[src/rtl/mdu_ctrl_pkg.sv]
// Shared MDU definitions: op encodings, FSM states, operand helpers.
package mdu_ctrl_pkg;

   typedef enum logic [2:0] {
      MDU_MULT  = 3'd0,
      MDU_MULTU = 3'd1,
      MDU_DIV   = 3'd2,
      MDU_DIVU  = 3'd3,
      MDU_MTHI  = 3'd4,
      MDU_MTLO  = 3'd5
   } mdu_op_e;

   typedef enum logic [2:0] {
      S_IDLE = 3'd0,
      S_MUL  = 3'd1,
      S_DIV  = 3'd2,
      S_FIX  = 3'd3,
      S_DONE = 3'd4
   } mdu_state_e;

   function automatic logic [31:0] abs32(
      input logic [31:0] v,
      input logic        sgn
   );
      return (sgn && v[31]) ? 32'd0 - v : v;
   endfunction

endpackage

[src/rtl/mdu_ctrl_if.sv]
// EX-stage <-> MDU request/result bundle.
interface mdu_ctrl_if;
   logic        req_valid;
   logic [2:0]  req_op;
   logic [31:0] req_a;
   logic [31:0] req_b;
   logic        flush;
   logic        stall;
   logic        busy;
   logic [31:0] hi;
   logic [31:0] lo;

   modport master (
      output req_valid, req_op, req_a, req_b, flush,
      input  stall, busy, hi, lo
   );

   modport slave (
      input  req_valid, req_op, req_a, req_b, flush,
      output stall, busy, hi, lo
   );
endinterface

[src/rtl/mdu_ctrl_div_core.sv]
// Iterative restoring divider on magnitudes, one quotient bit per cycle.
module mdu_ctrl_div_core
   import mdu_ctrl_pkg::*;
#(
   parameter int ITER = 32
) (
   input  logic        clk,
   input  logic        resetn,
   input  logic        start,
   input  logic        kill,
   input  logic        sgn,
   input  logic [31:0] a,
   input  logic [31:0] b,
   output logic [31:0] quo,
   output logic [31:0] rem,
   output logic        done
);

   logic        run;
   logic [4:0]  cnt;
   logic [31:0] q;
   logic [31:0] d;
   logic [32:0] r;
   logic [33:0] diff;

   // trial subtraction of divisor from shifted partial remainder
   assign diff = {r, q[31]} - {2'b00, d};

   always_ff @(posedge clk or negedge resetn) begin
      if (!resetn) begin
         run <= 1'b0;
         cnt <= 5'd0;
         q   <= 32'd0;
         d   <= 32'd0;
         r   <= 33'd0;
      end else if (kill) begin
         run <= 1'b0;
      end else if (start) begin
         run <= 1'b1;
         cnt <= 5'(ITER - 1);
         q   <= abs32(a, sgn);
         d   <= abs32(b, sgn);
         r   <= 33'd0;
      end else if (run) begin
         if (!diff[33]) begin
            r <= diff[32:0];
            q <= {q[30:0], 1'b1};
         end else begin
            r <= {r[31:0], q[31]};
            q <= {q[30:0], 1'b0};
         end
         if (cnt == 5'd0) run <= 1'b0;
         else             cnt <= cnt - 5'd1;
      end
   end

   assign done = run && (cnt == 5'd0);
   assign quo  = q;
   assign rem  = r[31:0];

endmodule

[src/rtl/mdu_ctrl.sv]
// MDU sequencer: multiply, divide, HI/LO and pipeline stall.
// Optional: MDU_DIVZERO_FAST_EN short-cuts divide-by-zero.
module mdu_ctrl
   import mdu_ctrl_pkg::*;
#(
   parameter int MUL_CYCLES = 2,
   parameter int DIV_ITER   = 32
) (
   input logic       clk,
   input logic       resetn,
   mdu_ctrl_if.slave mdu
);

   mdu_state_e  state;
   mdu_state_e  nxt;
   logic [4:0]  cnt;
   logic [31:0] hi_q;
   logic [31:0] lo_q;
   logic [32:0] ma;
   logic [32:0] mb;
   logic        qneg;
   logic        aneg;
   logic        dz;
   logic        dz_q;
   logic        is_mul;
   logic        is_div;
   logic        is_mthi;
   logic        is_mtlo;
   logic        sgn;
   logic        idle_req;
   logic        acc;
   logic [63:0] xa;
   logic [63:0] xb;
   logic [63:0] prod;
   logic [31:0] quo;
   logic [31:0] rem;
   logic        div_done;

   always_comb begin
      is_mul  = 1'b0;
      is_div  = 1'b0;
      is_mthi = 1'b0;
      is_mtlo = 1'b0;
      sgn     = 1'b0;
      unique case (mdu.req_op)
         MDU_MULT:  begin is_mul = 1'b1; sgn = 1'b1; end
         MDU_MULTU: is_mul = 1'b1;
         MDU_DIV:   begin is_div = 1'b1; sgn = 1'b1; end
         MDU_DIVU:  is_div = 1'b1;
         MDU_MTHI:  is_mthi = 1'b1;
         MDU_MTLO:  is_mtlo = 1'b1;
         default:   ;
      endcase
   end

`ifdef MDU_DIVZERO_FAST_EN
   assign dz = is_div && (mdu.req_b == 32'd0);
`else
   assign dz = 1'b0;
`endif

   assign idle_req = (state == S_IDLE) && mdu.req_valid && !mdu.flush;
   assign acc      = idle_req && (is_mul || is_div);

   // low 64 bits of the 33x33 signed product
   assign xa   = {{31{ma[32]}}, ma};
   assign xb   = {{31{mb[32]}}, mb};
   assign prod = xa * xb;

   mdu_ctrl_div_core #(
      .ITER (DIV_ITER)
   ) u_div (
      .clk    (clk),
      .resetn (resetn),
      .start  (acc && is_div && !dz),
      .kill   (mdu.flush),
      .sgn    (sgn),
      .a      (mdu.req_a),
      .b      (mdu.req_b),
      .quo    (quo),
      .rem    (rem),
      .done   (div_done)
   );

   always_ff @(posedge clk or negedge resetn) begin
      if (!resetn) state <= S_IDLE;
      else         state <= nxt;
   end

   always_comb begin
      nxt = state;
      if (mdu.flush) begin
         nxt = S_IDLE;
      end else begin
         unique case (state)
            S_IDLE: if (acc) nxt = is_mul ? S_MUL : (dz ? S_FIX : S_DIV);
            S_MUL:  if (cnt == 5'd0) nxt = S_DONE;
            S_DIV:  if (div_done) nxt = S_FIX;
            S_FIX:  nxt = S_DONE;
            S_DONE: nxt = S_IDLE;
            default: nxt = S_IDLE;
         endcase
      end
   end

   always_comb begin
      mdu.busy  = (state != S_IDLE);
      mdu.stall = acc
         || (!mdu.flush
             && (state == S_MUL || state == S_DIV || state == S_FIX));
   end

   always_ff @(posedge clk or negedge resetn) begin
      if (!resetn) begin
         hi_q <= 32'd0;
         lo_q <= 32'd0;
         cnt  <= 5'd0;
         ma   <= 33'd0;
         mb   <= 33'd0;
         qneg <= 1'b0;
         aneg <= 1'b0;
         dz_q <= 1'b0;
      end else if (!mdu.flush) begin
         unique case (state)
            S_IDLE: begin
               if (idle_req && is_mthi) hi_q <= mdu.req_a;
               if (idle_req && is_mtlo) lo_q <= mdu.req_a;
               if (acc) begin
                  cnt  <= 5'(MUL_CYCLES - 1);
                  ma   <= {sgn & mdu.req_a[31], mdu.req_a};
                  mb   <= {sgn & mdu.req_b[31], mdu.req_b};
                  qneg <= sgn & (mdu.req_a[31] ^ mdu.req_b[31]);
                  aneg <= sgn & mdu.req_a[31];
                  dz_q <= dz;
               end
            end
            S_MUL: begin
               if (cnt == 5'd0) {hi_q, lo_q} <= prod;
               else             cnt <= cnt - 5'd1;
            end
            S_FIX: begin
               if (dz_q) begin
                  hi_q <= ma[31:0];
                  lo_q <= 32'hFFFF_FFFF;
               end else begin
                  lo_q <= qneg ? 32'd0 - quo : quo;
                  hi_q <= aneg ? 32'd0 - rem : rem;
               end
            end
            default: ;
         endcase
      end
   end

   assign mdu.hi = hi_q;
   assign mdu.lo = lo_q;

endmodule

[src/flat_wrapper.sv]
// flat-port wrapper written by rule: the top's interface ports become plain ports
module mdu_ctrl_flat import mdu_ctrl_pkg::*;
#(
   parameter int MUL_CYCLES = 2,
   parameter int DIV_ITER   = 32
)
  (clk, resetn, mdu_req_valid, mdu_req_op, mdu_req_a, mdu_req_b, mdu_flush, mdu_stall, mdu_busy, mdu_hi, mdu_lo);
  mdu_ctrl_if mdu_i ();
  input logic clk;
  input logic resetn;
  input wire logic [$bits(mdu_i.req_valid)-1:0] mdu_req_valid;
  input wire logic [$bits(mdu_i.req_op)-1:0] mdu_req_op;
  input wire logic [$bits(mdu_i.req_a)-1:0] mdu_req_a;
  input wire logic [$bits(mdu_i.req_b)-1:0] mdu_req_b;
  input wire logic [$bits(mdu_i.flush)-1:0] mdu_flush;
  output wire logic [$bits(mdu_i.stall)-1:0] mdu_stall;
  output wire logic [$bits(mdu_i.busy)-1:0] mdu_busy;
  output wire logic [$bits(mdu_i.hi)-1:0] mdu_hi;
  output wire logic [$bits(mdu_i.lo)-1:0] mdu_lo;
  assign mdu_i.req_valid = mdu_req_valid;
  assign mdu_i.req_op = mdu_req_op;
  assign mdu_i.req_a = mdu_req_a;
  assign mdu_i.req_b = mdu_req_b;
  assign mdu_i.flush = mdu_flush;
  assign mdu_stall = mdu_i.stall;
  assign mdu_busy = mdu_i.busy;
  assign mdu_hi = mdu_i.hi;
  assign mdu_lo = mdu_i.lo;
  mdu_ctrl #(.MUL_CYCLES(MUL_CYCLES), .DIV_ITER(DIV_ITER)) u_core (.clk(clk), .resetn(resetn), .mdu(mdu_i));
endmodule
[config.mk]
export PLATFORM = ihp-sg13g2
export DESIGN_NAME = mdu_ctrl_flat
export DESIGN_NICKNAME = d
export VERILOG_FILES = /design/src/rtl/mdu_ctrl_pkg.sv /design/src/rtl/mdu_ctrl_if.sv /design/src/rtl/mdu_ctrl_div_core.sv /design/src/rtl/mdu_ctrl.sv /design/src/flat_wrapper.sv
export SDC_FILE = /design/constraint.sdc
export NUM_CORES = 2
export LEC_CHECK = 0
export BUFFER_PORTS_ARGS = -buffer_cell sg13g2_buf_2
export CAP_MARGIN = 20
export CORE_ASPECT_RATIO = 1.25
export CORE_MARGIN = 25
export CORE_UTILIZATION = 30
export CTS_CLUSTER_SIZE = 4
export DETAILED_ROUTE_END_ITERATION = 16
export HOLD_SLACK_MARGIN = 0.03
export PLACE_DENSITY_LB_ADDON = 0.1
export SLEW_MARGIN = 0
export SYNTH_ARGS = -nofsm -noshare
export SYNTH_HDL_FRONTEND = slang
export SYNTH_SLANG_ARGS = --single-unit
[constraint.sdc]
create_clock -name clk -period 5.3 [get_ports clk]
set_clock_uncertainty 0.15 [all_clocks]
set_input_delay 0.795 -clock clk [delete_from_list [all_inputs] [get_ports clk]]
set_output_delay 0.795 -clock clk [all_outputs]
set_load 0.01 [all_outputs]
==> reports/summary.md <==
The initial cell density of the core came out at 0.302. Buffers inserted to repair hold after CTS numbered 0. The number of well taps was 0. The startpoint of the most critical setup path was u_core.mb[11]. The type of the setup path with the least slack is flip-flop to flip-flop. By count the netlist is led by sg13g2_nand2_1, sg13g2_xnor2_1, sg13g2_o21ai_1. After the flow finishes, the layout carries non-filler instances totaling 15,400. The worst setup path endpoint is u_core.mdu.hi[12]. The initial antenna violation count came out at 12.

The logs give 5,832 for the detailed router's first-iteration violation count and 15,000 for the number of placed instances with taps included. At the end of the flow, the number of nets in the layout was 15,400. Setup repair after global routing could not meet its margin everywhere. The area share of the largest cell type after synthesis was 0.201. The most used flip-flop cell after synthesis is sg13g2_dfrbpq_1. The wire length per cell came out at 28.1 µm. Wires add up to 431 mm. For the maximum clock frequency, the log shows 149 MHz. The final route contains 89,200 vias. The post-synthesis sequential area ratio came out at 0.0888. Buffers placed on the I/O ports in this run total 136. For the pin with the worst max-slew slack, the measured transition is 0.823 ns. In this run, CTS created clock tree buffers numbering 78. Clock sink count: 242. The number of cells on the worst reg-to-reg path is 59. In this run the clock root is driven by a sg13g2_buf_16.

137 I/O pins were placed. The die covers 515,000 µm². The weighted congestion at the end of routability-driven global placement was 0.504; the final hold violation count was 0.

The run gives 11,900 as the post-synth net total. The largest single stage delay on the critical path is 0.37 ns. The post-synthesis area per instance is 11.3 µm².

After synthesis, the cell types taking the most area are sg13g2_xnor2_1, sg13g2_nand2_1, sg13g2_dfrbpq_1. Among all cell types in the netlist, the one instantiated most often is sg13g2_nand2_1. The tools report the least setup slack across all paths after layout as -1.41 ns.

The tools report the number of global-route vias before repair as 83,600. For this run the aggregate overflow at the end of global routing stands at 0. At the later pin of the worst-skew pair, clock insertion delay measures 0.34 ns. After detailed routing, the number of vias per cell comes to 5.81.

After detailed routing, the number of remaining DRC violations is 0. The largest total area in the synthesized netlist belongs to sg13g2_xnor2_1. The global-route wire length before repair was 626 mm; the synthesized instance count was 11,900.

Half-perimeter wire length of the detailed placement result: 374 mm. Post-route setup TNS: -20.64 ns. The most numerous cell type found on the critical path is sg13g2_buf_1. The layout has 30,000 filler cells. The tools report the number of antenna-violating nets in the routed design as 0. The worst max-slew margin expressed relative to the limit was 0.672; the post-synthesis instance area was 133,000 µm². The overall global routing resource usage is 0.105.

The tools report the number of warnings printed during yosys synthesis as 1. Clock-pin slew was measured on the worst setup and hold paths at 0.02 ns. STA classifies the critical path endpoint as a flip-flop. The worst-case clock buffer depth is 3. Number of pins with negative max-slew slack in the final report: 0. The die extent in y is 796 µm.

The startpoint type of the worst setup path was a flip-flop. The final critical delay including setup and external delays is 6.71 ns. The tools report the number of standard-cell rows in the floorplan as 196. On the critical path, the stage with the largest delay is an instance of sg13g2_xnor2_1.

The worst register-to-register path ends at u_core.mdu.hi[12]. The logs give 5 for the number of optimization iterations in the first detailed-route pass and 442,000 µm² for the area of the core. Setup slack on the worst flop-to-flop path: -1.41 ns.

On the final layout, the worst hold slack is 0.121 ns. Entering global routing, the biggest net connects 17 pins. The H-tree generated during clock tree synthesis spans 4 levels.

At the worst endpoint, the required time is 5.37 ns. The number of distinct library cells after synthesis is 40. The worst hold path belongs to the class flip-flop to flip-flop. The max-fanout violation count came out at 1.

The worst register-to-register path begins at u_core.mb[11]. The final reports fail on max-fanout violations, negative setup slack. The ratio of final minimum period to clock period was 1.27; the growth of design area from synthesis to finish was 24.3%. Setup violations remaining at the end of the flow were counted as 29. The ratio of cells with drive above 1 in the final layout works out to 0.0962. The number of max-capacitance violations reported is 0, and the maximum fanout along the worst path is 8. Horizontal die dimension: 647 µm. After synthesis the netlist holds a flip-flop and latch count of 242.

Data arrives at the worst endpoint at 6.79 ns. The run finished, with violations left. TritonCTS built the clock tree.
==> kinds of logic after synthesis <==
family / Yosys count / share of synthesized area
buffers and inverters: 1811 / 0.141
AOI/OAI and AO/OA: 2658 / 0.198
DFF: 242 / 0.0888
and+or+nand+nor: 4577 / 0.288
xor gates and xnor gates: 2427 / 0.264
muxes: 147 / 0.0200
==> through the flow <==
stage,cell area (µm²),util,setup slack (ns)
after global routing,166000,0.375,-1.90
final,166000,0.376,-1.41
after CTS,164000,0.371,-1.31
after floorplan,134000,-,-0.0337
after global placement,158000,0.358,-2.03
after detailed placement,158000,0.358,-2.08
==> placed cells by master (no fill, tap or decap), types with 27 or more instances in the layout <==
cell	count
sg13g2_nor2b_1	161
sg13g2_buf_4	133
sg13g2_mux2_1	146
sg13g2_nand3_1	198
sg13g2_a21oi_2	64
sg13g2_nor2_2	57
sg13g2_nor3_2	27
sg13g2_a221oi_1	134
sg13g2_a22oi_1	301
sg13g2_buf_16	124
sg13g2_nor3_1	158
sg13g2_or2_1	264
sg13g2_nand2b_1	254
sg13g2_a21oi_1	588
sg13g2_nand3b_1	42
sg13g2_nor2_1	635
sg13g2_nand4_1	284
sg13g2_and2_1	304
sg13g2_nand2_1	1895
sg13g2_or3_1	69
sg13g2_and4_1	37
sg13g2_buf_8	324
sg13g2_inv_1	249
sg13g2_dfrbpq_1	225
sg13g2_and3_1	68
sg13g2_nor4_1	30
sg13g2_xnor2_1	1849
sg13g2_buf_1	3837
sg13g2_xor2_1	578
sg13g2_o21ai_1	1296
sg13g2_nand2_2	44
sg13g2_a21o_1	267
sg13g2_buf_2	633
==> worst min-delay path by stage <==
stage	endpoint	slack [ns]	cells after the start	startpoint
after detailed placement	u_core.cnt[4]	0.11	2	u_core.cnt[4]
after floorplan	u_core.cnt[4]	0.1	2	u_core.cnt[4]
final	u_core.cnt[4]	0.12	2	u_core.cnt[4]
after global routing	u_core.cnt[4]	0.13	2	u_core.cnt[4]
after global placement	u_core.cnt[4]	0.11	2	u_core.cnt[4]
after CTS	u_core.cnt[4]	0.12	2	u_core.cnt[4]
==> metal layers <==
| metal | GRT usage | vias up | routed length, µm |
|---|---|---|---|
| Metal5 | 0 | - | 184 |
| Metal4 | 0.00667 | 27 | 26200 |
| Metal3 | 0.151 | 2762 | 169000 |
| Metal2 | 0.273 | 40400 | 236000 |
| Metal1 | - | 46000 | - |
==> layout make-up <==
cell class              instances  area [µm²]  share of cell area
repair buffers               4965       45100               0.272
flip-flops and latches        242       11900              0.0717
clock inverters                 1        7.26           0.0000438
inverters                     255        1410             0.00850
clock buffers                  86        3710              0.0224
multi-input cells            9809      104000               0.626
diodes                          2        10.9           0.0000656
==> flip-flops by register name (all words and copies together) (netlist names) <==
register          cells
u_core.cnt            5
u_core.ma            33
u_core.mb            33
u_core.mdu.hi        32
u_core.mdu.lo        32
u_core.qneg           1
u_core.state          3
u_core.u_div.cnt      5
u_core.u_div.d       32
u_core.u_div.quo     32
u_core.u_div.r       33
u_core.u_div.run      1
==> critical path, delay by kind of cell (launching register included) <==
family / cells / cell delay (ns)
AO/OA/AOI/OAI: 11 / 1.26
XOR/XNOR: 7 / 1.33
buffers and inverters: 36 / 3.06
flip-flops: 1 / 0.19
multiplexers: 2 / 0.30
AND/OR/NAND/NOR: 3 / 0.30
==> repair_timing <==
item | 4_1_cts | 5_1_grt
resized for setup | 147 | 202
setup buffers | 166 | 112
setup endpoints to repair | 42 | 67
pin swaps | 239 | 293
Power is left out: the tool's default activity adds up to more than one toggle a clock period on the data nets, which glitch-free logic cannot reach.
